[config.mk]
export PLATFORM = asap7
export DESIGN_NAME = io_bus_arbiter
export DESIGN_NICKNAME = d
export VERILOG_FILES = /design/src/rtl/io_bus_arbiter.sv
export SDC_FILE = /design/constraint.sdc
export NUM_CORES = 1
export LEC_CHECK = 0
export BUFFER_PORTS_ARGS = -buffer_cell BUFx3_ASAP7_75t_R
export CORE_ASPECT_RATIO = 0.6
export CORE_MARGIN = 2.5
export CORE_UTILIZATION = 50
export CORNER = WC
export CTS_CLUSTER_DIAMETER = 50
export CTS_CLUSTER_SIZE = 10
export DETAILED_ROUTE_END_ITERATION = 7
export MAX_ROUTING_LAYER = M5
export PLACE_DENSITY_LB_ADDON = 0.25
export SKIP_LAST_GASP = 1
export SLEW_MARGIN = 25
export SYNTH_ARGS = -nofsm -noshare
export SYNTH_HDL_FRONTEND = slang
export SYNTH_SLANG_ARGS = --single-unit
[constraint.sdc]
# times in ps, capacitances in fF
create_clock -name clk_mem -period 510 [get_ports clk_mem]
set_input_delay 25.5 -clock clk_mem [delete_from_list [all_inputs] [get_ports clk_mem]]
set_output_delay 25.5 -clock clk_mem [all_outputs]
set_load 0.5 [all_outputs]
[src/rtl/io_bus_arbiter.sv]
// io_bus_arbiter
//   Shares one IO-register access port among NUM_REQ requesters (CPU, DMA
//   sequencer, debug/UART loader). Round-robin arbitration with a req/ack
//   handshake and a bounded lock so read-modify-write sequences stay atomic.
//
//   Ports:
//     clk_mem, rst        clock (rising edge) and synchronous active-high reset
//     req, lock           per-requester request level and keep-grant request
//     req_addr/wdata/     flattened per-requester transaction fields,
//     req_write/width     requester i at [i*W +: W]
//     ack                 one-cycle completion pulse to the granted requester
//     rdata               read data, valid while ack is high, held otherwise
//     grant_id            current or last granted requester
//     io_addr/data_in/    access port to the IO register file; io_data_out is
//     data_out/read/      its combinational read data
//     write/width
//
//   Each access is IDLE (arbitrate) -> ACCESS (strobe) -> RESP (ack). A locked
//   requester skips IDLE and goes RESP -> ACCESS directly, up to MAX_LOCK
//   consecutive accesses.
module io_bus_arbiter #(
    parameter int NUM_REQ  = 3,
    parameter int ADDR_W   = 24,
    parameter int DATA_W   = 32,
    parameter int MAX_LOCK = 4
) (
    input  logic                      clk_mem,
    input  logic                      rst,
    input  logic [NUM_REQ-1:0]        req,
    input  logic [NUM_REQ-1:0]        lock,
    input  logic [NUM_REQ*ADDR_W-1:0] req_addr,
    input  logic [NUM_REQ*DATA_W-1:0] req_wdata,
    input  logic [NUM_REQ-1:0]        req_write,
    input  logic [NUM_REQ*2-1:0]      req_width,
    output logic [NUM_REQ-1:0]        ack,
    output logic [DATA_W-1:0]         rdata,
    output logic [1:0]                grant_id,
    output logic [ADDR_W-1:0]         io_addr,
    output logic [DATA_W-1:0]         io_data_in,
    input  logic [DATA_W-1:0]         io_data_out,
    output logic                      io_read,
    output logic                      io_write,
    output logic [1:0]                io_width
);

    localparam int LCW = $clog2(MAX_LOCK) + 1;
    localparam logic [LCW-1:0] LOCK_LAST = LCW'(MAX_LOCK - 1);

    typedef enum logic [1:0] {IDLE, ACCESS, RESP} state_t;

    state_t         state;
    logic [1:0]     last_grant;
    logic [LCW-1:0] lock_cnt;
    logic           rd_q;
    logic           wr_q;

    // Round-robin search starting just after the last granted index.
    logic [1:0] winner;
    always_comb begin
        int  idx;
        logic found;
        winner = last_grant;
        found  = 1'b0;
        for (int k = 1; k <= NUM_REQ; k++) begin
            idx = (int'(last_grant) + k) % NUM_REQ;
            if (!found && req[idx]) begin
                found  = 1'b1;
                winner = idx[1:0];
            end
        end
    end

    // Fields are taken from the arbitration winner in IDLE, and from the
    // current owner when a lock carries it straight from RESP to ACCESS.
    logic [1:0]        sel;
    logic [ADDR_W-1:0] sel_addr;
    logic [DATA_W-1:0] sel_wdata;
    logic [1:0]        sel_width;
    logic              sel_write;

    assign sel       = (state == IDLE) ? winner : grant_id;
    assign sel_addr  = req_addr[int'(sel)*ADDR_W +: ADDR_W];
    assign sel_wdata = req_wdata[int'(sel)*DATA_W +: DATA_W];
    assign sel_width = req_width[int'(sel)*2 +: 2];
    assign sel_write = req_write[sel];

    logic lock_go;
    assign lock_go = req[grant_id] && lock[grant_id] && (lock_cnt < LOCK_LAST);

    // Strobes are registered but masked by rst so an access caught by reset
    // never commits on the closing edge.
    assign io_read  = rd_q & ~rst;
    assign io_write = wr_q & ~rst;

    always_ff @(posedge clk_mem) begin
        if (rst) begin
            state      <= IDLE;
            last_grant <= 2'(NUM_REQ - 1);
            lock_cnt   <= '0;
            grant_id   <= '0;
            ack        <= '0;
            rdata      <= '0;
            io_addr    <= '0;
            io_data_in <= '0;
            io_width   <= '0;
            rd_q       <= 1'b0;
            wr_q       <= 1'b0;
        end else begin
            ack  <= '0;
            rd_q <= 1'b0;
            wr_q <= 1'b0;
            unique case (state)
                IDLE: begin
                    if (|req) begin
                        io_addr    <= sel_addr;
                        io_data_in <= sel_wdata;
                        io_width   <= sel_width;
                        rd_q       <= ~sel_write;
                        wr_q       <= sel_write;
                        grant_id   <= winner;
                        last_grant <= winner;
                        state      <= ACCESS;
                    end
                end
                ACCESS: begin
                    if (!wr_q) rdata <= io_data_out;
                    ack   <= NUM_REQ'(1) << grant_id;
                    state <= RESP;
                end
                RESP: begin
                    if (lock_go) begin
                        lock_cnt   <= lock_cnt + 1'b1;
                        io_addr    <= sel_addr;
                        io_data_in <= sel_wdata;
                        io_width   <= sel_width;
                        rd_q       <= ~sel_write;
                        wr_q       <= sel_write;
                        state      <= ACCESS;
                    end else begin
                        lock_cnt <= '0;
                        state    <= IDLE;
                    end
                end
                default: state <= IDLE;
            endcase
        end
    end

endmodule

==> results.md, run 1 <==
* Status: finished, final reports clean
* Final setup vio count at 0
* Synth Register Bits at 102
* Highest Clock Rate at 2.00 GHz
* Cells after Synth at 848
* Num Clock Sinks at 102
* Worst clock skew at 6.54 ps
* DRT iter0 DRCs at 251
* Average wire per standard cell at 2.47 µm
* Htree depth at 3
* Hold Path Class: in -> reg
* Crit Path Max Fanout at 20
* R2r setup slk at 9 ps
* CP Capture Type: register
* Clock slew at reported path FFs at 50 ps
* Area of the core at 182 µm²
* VDD IR-drop max at 1970 µV
* Die area at 358 µm²
* Measured slew at the worst slew-check pin at 188 ps
* Slew Viols, Final at 0
* Critical Path RT at 588 ps
* Area of the mapped netlist at 95.2 µm²
* Largest net degree at the start of global routing at 65
* GP Congestion at 0.614
* Iteration count of the initial detailed-routing pass at 6
* GRT Util Overall at 14.3%
* Vias post-DR at 9,978
* Top cell type's share of synthesized area at 31.2%
* Via density at 6.85
* Placed wire-length estimate at 2.41 mm
* Sequential fraction of the synthesis area at 31.2%
* Fillers at 803
* IO Pins at 314
* Root Buffer: BUFx4
* Final setup TNS at 0 ps
* Commonest non-fill, non-tap cell in the layout: BUFx3
* Slowest stage delay, CP at 115 ps
* CP Launch Type: register
* Commonest non-fill, non-tap cells in the layout: 319 x BUFx3, 286 x BUFx2, 176 x OR3x1, 163 x INVx1, 102 x DFFHQNx1
* Synth Net Count at 1,065
* Share of layout cells above drive strength 1 at 50.9%
* Layout area overhead at 51.6%
* Fin nets at 1,593
* Total power at 708 µW
* Avg Cell Area, Syn at 0.112 µm²
* Total gr overflow at 0
* Final hold vios at 0
* CP delay by family, top: simple AND/OR/NAND/NOR gates
* Crit path cell chain: BUFx2 > AOI21x1 > OA211x2 > BUFx2 > OR3x1 > OAI21x1 > OR3x1 > NAND3x1
* PwrDens at 4910 mW/mm²
* DIE HEIGHT at 15.7 µm
* Vias in the first global route at 9,009
* Antenna diode count at 0
* RSZ-0062 raised after global routing: true
* Worst EP arrival at 579 ps
* DRT antenna net count at 0
* CP Buf/Inv Count at 2
* Warnings from Yosys at 1
* Port Buffers at 313
* Clk buf depth at 2
* Max-Slew Margin vs Limit at 41.3%
* # DRC at 0
* CTS tree: built
* CP Class: reg -> reg
* CTS buffer count at 9
* First-pass GRT wire length at 5.04 mm
* Slowest stage cell, crit path: DFFHQNx1
* Total Wirelength at 3.60 mm
* Row count at 38
* Die X at 22.8 µm
* Min Tclk post-route at 501 ps
* Clock Latency Late Sink at 99 ps
* Synth unique cells at 27
* Period Utilization, post-route at 98.1%
* Initial Utilization at 52.2%
* MaxCap Viol Count at 0
* Largest cells by area after synthesis: DFFHQNx1 31%, OR3x1 16%, NAND3x1 9.6%, BUFx2 7.6%, INVx1 7.5%
* Leak Pwr at 1880 nW
* Post-synth top area cell: DFFHQNx1
==> Yosys cell counts, drive strengths merged <==
| master | n |
|---|---|
| AND2 | 7 |
| AND3 | 6 |
| AND4 | 6 |
| AND5 | 1 |
| AO21 | 2 |
| AO211 | 1 |
| AO221 | 1 |
| AO222 | 1 |
| AO31 | 1 |
| AOI21 | 3 |
| AOI211 | 1 |
| BUF | 109 |
| DFFHQN | 102 |
| INV | 165 |
| NAND2 | 35 |
| NAND3 | 57 |
| NOR2 | 9 |
| OA21 | 6 |
| OA211 | 38 |
| OAI21 | 58 |
| OR2 | 5 |
| OR3 | 176 |
| OR4 | 58 |
==> tightest hold or removal path, stage by stage <==
cell	delay, ps
BUFx2	24
BUFx3	25
OAI21x1	17
OR3x1	25
NAND3x1	15
==> cell families (layout without fill, tap and decap cells) <==
kind of cell	Yosys count	in the layout	share of synthesized area, %
flip-flops	102	102	31.2
AO/OA/AOI/OAI	112	112	14.0
buffers and inverters	274	807	16.3
AND/OR/NAND/NOR	360	360	38.5
==> metal layers <==
layer | routed length (µm) | vias to the layer above | GRT usage, % | share of wire (%)
M1 | - | 3857 | - | -
M2 | 1190 | 5073 | 22.6 | 33
M3 | 1630 | 854 | 20.4 | 45
M4 | 522 | 194 | 6.24 | 15
M5 | 250 | 0 | 4.66 | 7.0
M6 | 0 | 0 | - | 0
M7 | 0 | - | - | 0
==> final timing paths <==
path                  startpoint             end  cells after the start
hold reg to reg   io_data_in[11]  io_data_in[11]                      2
setup / recovery   last_grant[1]  io_data_in[26]                      8
hold / removal     req_wdata[62]  io_data_in[30]                      5
setup reg to reg   last_grant[1]  io_data_in[26]                      8
==> state kept, by name, indices dropped and copies added, names as in the netlist <==
register,cells
wr_q,1
ack,3
io_data_in,32
lock_cnt,2
rdata,32
io_width,2
rd_q,1
grant_id,2
io_addr,24
state,2
last_grant,1
==> metrics by stage <==
step                      worst slack (ps)  utilization, %  std cells  instance area, µm²  hold slack (ps)
final                                 9.45            79.2       1457                 144             5.25
after global routing                 -4.40            79.2       1457                 144           -0.217
after CTS                             11.0            77.0       1412                 140            -26.2
after detailed placement              18.5            65.7       1159                 120             78.6
after global placement                26.9            65.7       1159                 120             78.1
after floorplan                       45.9               -        848                95.2             52.6
==> power breakdown <==
group          switching, mW  internal, mW
logic                  0.139         0.162
registers             0.0182         0.236
clock network         0.0693        0.0818
total                  0.227         0.479
==> final cells by class <==
| cell class | count | area [µm²] | area share, % |
|---|---|---|---|
| sequential | 102 | 29.7 | 20.6 |
| multi-input combinational | 472 | 49.9 | 34.6 |
| inverter | 165 | 7.28 | 5.04 |
| timing repair buffer | 626 | 51.9 | 36.0 |
| clock inverter | 3 | 0.802 | 0.556 |
| tap | 76 | 2.22 | 1.54 |
| clock buffer | 13 | 2.43 | 1.69 |
==> repair_timing <==
action,4_1_cts,5_1_grt
gates resized for setup,0,10
endpoints found under the hold margin,92,33
setup buffers,0,4
endpoints found under the setup margin,0,50
hold buffers,237,38
No activity file was read; power rests on OpenSTA's default activity.
==> run 2: changes to the inputs <==
--- a/config.mk
+++ b/config.mk
@@ -15,6 +15,7 @@
 export DETAILED_ROUTE_END_ITERATION = 7
 export MAX_ROUTING_LAYER = M5
 export PLACE_DENSITY_LB_ADDON = 0.25
+export SETUP_SLACK_MARGIN = 30.0
 export SKIP_LAST_GASP = 1
 export SLEW_MARGIN = 25
 export SYNTH_ARGS = -nofsm -noshare
==> results.md, run 2 (synthesized netlist as in run 1, its figures left out) <==
* Regs by FF count: io_data_in: 32 flops, rdata: 32 flops, io_addr: 24 flops
* R2r setup slk at 20 ps
* First-pass GRT wire length at 5.11 mm
* VDD IR-drop max at 1970 µV
* IO Pins at 314
* Register area at 29.7 µm²
* Worst EP arrival at 567 ps
* Min Tclk post-route at 490 ps
* Period Utilization, post-route at 96.1%
* PwrDens at 4910 mW/mm²
* Clock share of power at 21.1%
* Pint at 485 µW
* Leak Pwr at 1910 nW
* Die X at 22.8 µm
* GRT Util Overall at 14.5%
* Reg2Reg Launch Point: grant_id[0]
* Final hold vios at 0
* MaxCap Viol Count at 0
* CP delay by family, top: compound AO/OA/AOI/OAI gates
* Hold slack at 4.99 ps
* Worst clock skew at 6.46 ps
* Final setup vio count at 0
* # DRC at 0
* Layout area overhead at 53.1%
* Clock slew at reported path FFs at 50 ps
* Psw at 229 µW
* Crit path cell chain: BUFx6f > INVx4 > OA211x2 > AO222x2 > AO211x2 > BUFx6f > OR4x1 > NAND3x1
* Via density at 6.86
* Switching Fraction at 32.0%
* Area of the core at 182 µm²
* Vias post-DR at 10,000
* Row count at 38
* Root Buffer: BUFx4
* Commonest non-fill, non-tap cell in the layout: BUFx3
* Crit path to: io_addr[18]
* CTS tree: built
* Commonest non-fill, non-tap cells in the layout: 319 x BUFx3, 286 x BUFx2, 176 x OR3x1, 163 x INVx1, 102 x DFFHQNx1
* Area of the multi-input gates at 50.0 µm²
* R2R depth at 8
* Antenna diode count at 0
* Largest net degree at the start of global routing at 65
* CTS buffer count at 9
* Port Buffers at 313
* Clk buf depth at 2
* GP Congestion at 0.614
* Crit path depth at 8
* Status: finished, final reports clean
* Fin nets at 1,598
* Total gr overflow at 0
* CP Class: reg -> reg
* Htree depth at 3
* Crit Path Max Fanout at 21
* Comb pwr share at 43.3%
* Average wire per standard cell at 2.45 µm
* Slowest stage cell, crit path: DFFHQNx1
* Setup crit start: grant_id[0]
* Iteration count of the initial detailed-routing pass at 6
* Vias in the first global route at 9,123
* Initial Utilization at 52.2%
* Die area at 358 µm²
* Critical Path RT at 587 ps
* RSZ-0062 raised after global routing: true
* Num Clock Sinks at 102
* Placed wire-length estimate at 2.41 mm
* M2 wire length at 1.20 mm
* Final setup TNS at 0 ps
* DR WL M3 at 1.59 mm
* DRT antenna net count at 0
* Total Wirelength at 3.58 mm
* M4 wire len at 531 µm
* Hold Path Class: in -> reg
* DIE HEIGHT at 15.7 µm
* Clock Latency Late Sink at 99 ps
* Measured slew at the worst slew-check pin at 196 ps
* DRT iter0 DRCs at 230
* Highest Clock Rate at 2.04 GHz
* Max-Slew Margin vs Limit at 38.6%
* CP Buf/Inv Count at 3
* Slowest stage delay, CP at 94 ps
* Worst reg2reg endpoint: io_addr[18]
* Flop pwr share at 35.5%
* Fillers at 796
* CP Capture Type: register
* Share of layout cells above drive strength 1 at 51.1%
* Slew Viols, Final at 0
* CP Launch Type: register
* Cell mode on critical path: BUFx6f
[run 2: repair_timing]
| action | 4_1_cts | 5_1_grt |
|---|---|---|
| endpoints found under the hold margin | 92 | 34 |
| setup endpoints to repair | 58 | 60 |
| pin swaps | 1 | 1 |
| hold buffers | 237 | 38 |
| setup buffers | 5 | 0 |
| resized for setup | 19 | 17 |
| gates cloned | 3 | 2 |
[run 2: power groups by stage]
stage          clock [mW]  combinational (mW)  sequential, mW
6_report            0.151               0.310           0.254
5_1_grt             0.157               0.323           0.256
4_1_cts             0.152               0.297           0.254
3_5_place_dp            0               0.266           0.262
3_3_place_gp            0               0.265           0.262
2_1_floorplan           0               0.176           0.260
[run 2: metal layers]
metal,global-route usage [%],up-vias,part of all wire [%]
M1,-,3867,-
M2,22.7,5075,34
M3,20.7,892,44
M4,6.45,200,15
M5,4.80,0,7.1
M6,-,0,0
M7,-,-,0
[run 2: through the flow]
| stage | power [mW] | utilization, % | worst slack (ps) | area [µm²] | instances |
|---|---|---|---|---|---|
| 5_1_grt | 0.736 | 80.0 | 10.5 | 146 | 1462 |
| 4_1_cts | 0.702 | 77.7 | 26.1 | 142 | 1420 |
| 3_5_place_dp | 0.528 | 65.7 | 18.5 | 120 | 1159 |
| 3_3_place_gp | 0.526 | 65.7 | 26.9 | 120 | 1159 |
| 2_1_floorplan | 0.436 | - | 45.9 | 95.2 | 848 |
| 6_report | 0.715 | 80.0 | 19.7 | 146 | 1462 |
[run 2: final cells by class]
type                            count  share of cell area (%)
Clock buffer                       13                    1.67
Clock inverter                      3                   0.550
Sequential cell                   102                    20.4
Inverter                          165                    5.02
Timing Repair Buffer              631                    36.5
Multi-Input combinational cell    472                    34.3
Tap cell                           76                    1.52
[run 2: worst min-delay path, stage by stage]
cell and delay [ps]:
BUFx2 23, BUFx3 25, OAI21x1 17, OR3x1 26, NAND3x1 16
[run 2: worst min path at each step]
stage / start / to / slack [ps] / cells after the start
floorplan: req_wdata[74] / io_data_in[10] / 53 / 3
finish: req_wdata[59] / io_data_in[27] / 5 / 5
CTS: req_wdata[62] / io_data_in[30] / -26 / 4
global placement: req_width[5] / io_width[1] / 78 / 4
detailed placement: req_wdata[77] / io_data_in[13] / 79 / 4
global route: req_wdata[59] / io_data_in[27] / -0.9 / 5
==> run 3: changes to the inputs <==
--- a/config.mk
+++ b/config.mk
@@ -8,7 +8,7 @@
 export BUFFER_PORTS_ARGS = -buffer_cell BUFx3_ASAP7_75t_R
 export CORE_ASPECT_RATIO = 0.6
 export CORE_MARGIN = 2.5
-export CORE_UTILIZATION = 50
+export CORE_UTILIZATION = 45
 export CORNER = WC
 export CTS_CLUSTER_DIAMETER = 50
 export CTS_CLUSTER_SIZE = 10
==> constraint.sdc (replaced) <==
# times in ps, capacitances in fF
create_clock -name clk_mem -period 414 [get_ports clk_mem]
set_input_delay 20.7 -clock clk_mem [delete_from_list [all_inputs] [get_ports clk_mem]]
set_output_delay 20.7 -clock clk_mem [all_outputs]
set_load 0.5 [all_outputs]
==> results.md, run 3 (synthesized netlist as in run 1, its figures left out) <==
* Status: complete, but fails checks
* Failing checks: negative setup slack
* Total gr overflow at 0
* Setup crit start: grant_id[0]
* Clk buf depth at 2
* Period Utilization, post-route at 120%
* Total power at 856 µW
* Pint at 580 µW
* Final setup TNS at -4196 ps
* Initial Utilization at 47.0%
* Switching Fraction at 32.1%
* Vias in the first global route at 9,335
* Largest net degree at the start of global routing at 42
* IO Pins at 314
* RSZ-0062 raised after global routing: true
* Clock share of power at 17.8%
* Layout area overhead at 56.1%
* CP Capture Type: register
* R2r setup slk at -81 ps
* First-pass GRT wire length at 5.14 mm
* Worst clock skew at 7.05 ps
* Crit path cell chain: BUFx6f > INVx4 > OA211x2 > AO222x2 > AO211x2 > BUFx12f > OR4x1 > NAND3x1
* Htree depth at 3
* Critical Path RT at 491 ps
* Fin nets at 1,648
* Worst EP arrival at 572 ps
* HP Start: req_wdata[15]
* Measured slew at the worst slew-check pin at 168 ps
* Crit Path Max Fanout at 29
* Die area at 387 µm²
* Highest Clock Rate at 2.02 GHz
* Area of the core at 202 µm²
* CTS tree: built
* Worst reg2reg endpoint: io_addr[13]
* Port Buffers at 313
* Final hold vios at 0
* Root Buffer: BUFx4
* Final core utilization at 73.4%
* CP Class: reg -> reg
* Flop pwr share at 36.5%
* Vias post-DR at 10,100
* CP Launch Type: register
* GP Congestion at 0.615
* CTS buffer count at 9
* Row count at 40
* Num Clock Sinks at 102
* Share of layout cells above drive strength 1 at 52.8%
* Via density at 6.65
* Regs by FF count: io_data_in: 32 flops, rdata: 32 flops, io_addr: 24 flops
* Hold Path Class: in -> reg
* Slowest stage delay, CP at 97 ps
* Placed Instances at 1,193
* Min Tclk post-route at 495 ps
* Total Wirelength at 3.61 mm
* GRT Util Overall at 13.6%
* Clock slew at reported path FFs at 45 ps
* Final Instance Count excl. Fillers at 1,516
* Leak Pwr at 1960 nW
* Crit path to: io_addr[13]
* Clock Latency Late Sink at 99 ps
* Placed wire-length estimate at 2.53 mm
* DIE HEIGHT at 16.3 µm
* Comb pwr share at 45.7%
* Register area at 29.7 µm²
* Antenna diode count at 0
* R2R depth at 8
* Psw at 275 µW
* Max-Slew Margin vs Limit at 47.4%
* Final worst slack at -80.8 ps
* Iteration count of the initial detailed-routing pass at 4
* Slowest stage cell, crit path: DFFHQNx1
* Area of the multi-input gates at 49.9 µm²
* Die X at 23.8 µm
* DRT antenna net count at 0
* MaxCap Viol Count at 0
* Slew Viols, Final at 0
* Reg2Reg Launch Point: grant_id[0]
* Fillers at 987
* DRT iter0 DRCs at 262
* Commonest non-fill, non-tap cells in the layout: 328 x BUFx2, 323 x BUFx3, 176 x OR3x1, 163 x INVx1, 102 x DFFHQNx1
* PwrDens at 5760 mW/mm²
* Average wire per standard cell at 2.38 µm
* Commonest non-fill, non-tap cell in the layout: BUFx2
* Final setup vio count at 60
* # DRC at 0
* VDD IR-drop max at 2610 µV
run 3: cell count changes in the layout (fill, tap and decap cells not counted), sizes merged:
cell,previous run,this run
BUF,644,695
CKINVDC,2,0
INV,166,167
run 3: power groups by stage:
stage	sequential, mW	combinational (mW)	clock (mW)
2_1_floorplan	0.320	0.220	0
3_3_place_gp	0.322	0.340	0
3_5_place_dp	0.323	0.343	0
4_1_cts	0.313	0.377	0.155
5_1_grt	0.315	0.410	0.161
6_report	0.313	0.391	0.152
run 3: through the flow:
step	setup slack (ps)	hold slack [ps]	instance area, µm²
2_1_floorplan	-44.1	46.1	95.7
3_3_place_gp	-59.8	72.4	123
3_5_place_dp	-65.6	73.6	123
4_1_cts	-71.5	-32.0	144
5_1_grt	-89.4	0.0163	149
6_report	-80.8	5.40	149
run 3: layout make-up:
| class | instances | share of cell area (%) |
|---|---|---|
| well taps | 80 | 1.57 |
| repair buffers | 681 | 38.4 |
| clock buffers | 14 | 1.34 |
| clock inverters | 2 | 0.128 |
| flip-flops and latches | 102 | 20.0 |
| inverters | 165 | 4.93 |
| multi-input cells | 472 | 33.6 |
run 3: worst min path at each step:
stage	end	slack, ps	cells past startpoint
after floorplan	io_data_in[6]	46	3
after global routing	io_data_in[24]	0.02	5
after global placement	io_data_in[8]	72	4
after CTS	io_data_in[30]	-32	4
final	io_data_in[15]	5	5
after detailed placement	io_data_in[8]	74	4
run 3: metal layers:
layer	GRT usage [%]	wire, µm	up-vias
M7	-	0	-
M6	-	0	0
M5	5.80	327	0
M4	5.90	559	227
M3	19.2	1570	836
M2	20.8	1150	5053
M1	-	-	3967
run 3: worst max-delay path, delay by kind of cell (launching register included):
kind                   cells  cell delay [ps]
DFF                        1               97
and+or+nand+nor            2               95
AOI/OAI and AO/OA          3              179
buffers and inverters      3               89
run 3: repair_timing:
action / CTS / global route
hold buffers: 244 / 57
pin swaps: 2 / 16
endpoints found under the setup margin: 63 / 66
gates resized for setup: 3 / 11
setup buffers: 1 / 3
endpoints found under the hold margin: 92 / 32
cloned: 0 / 2
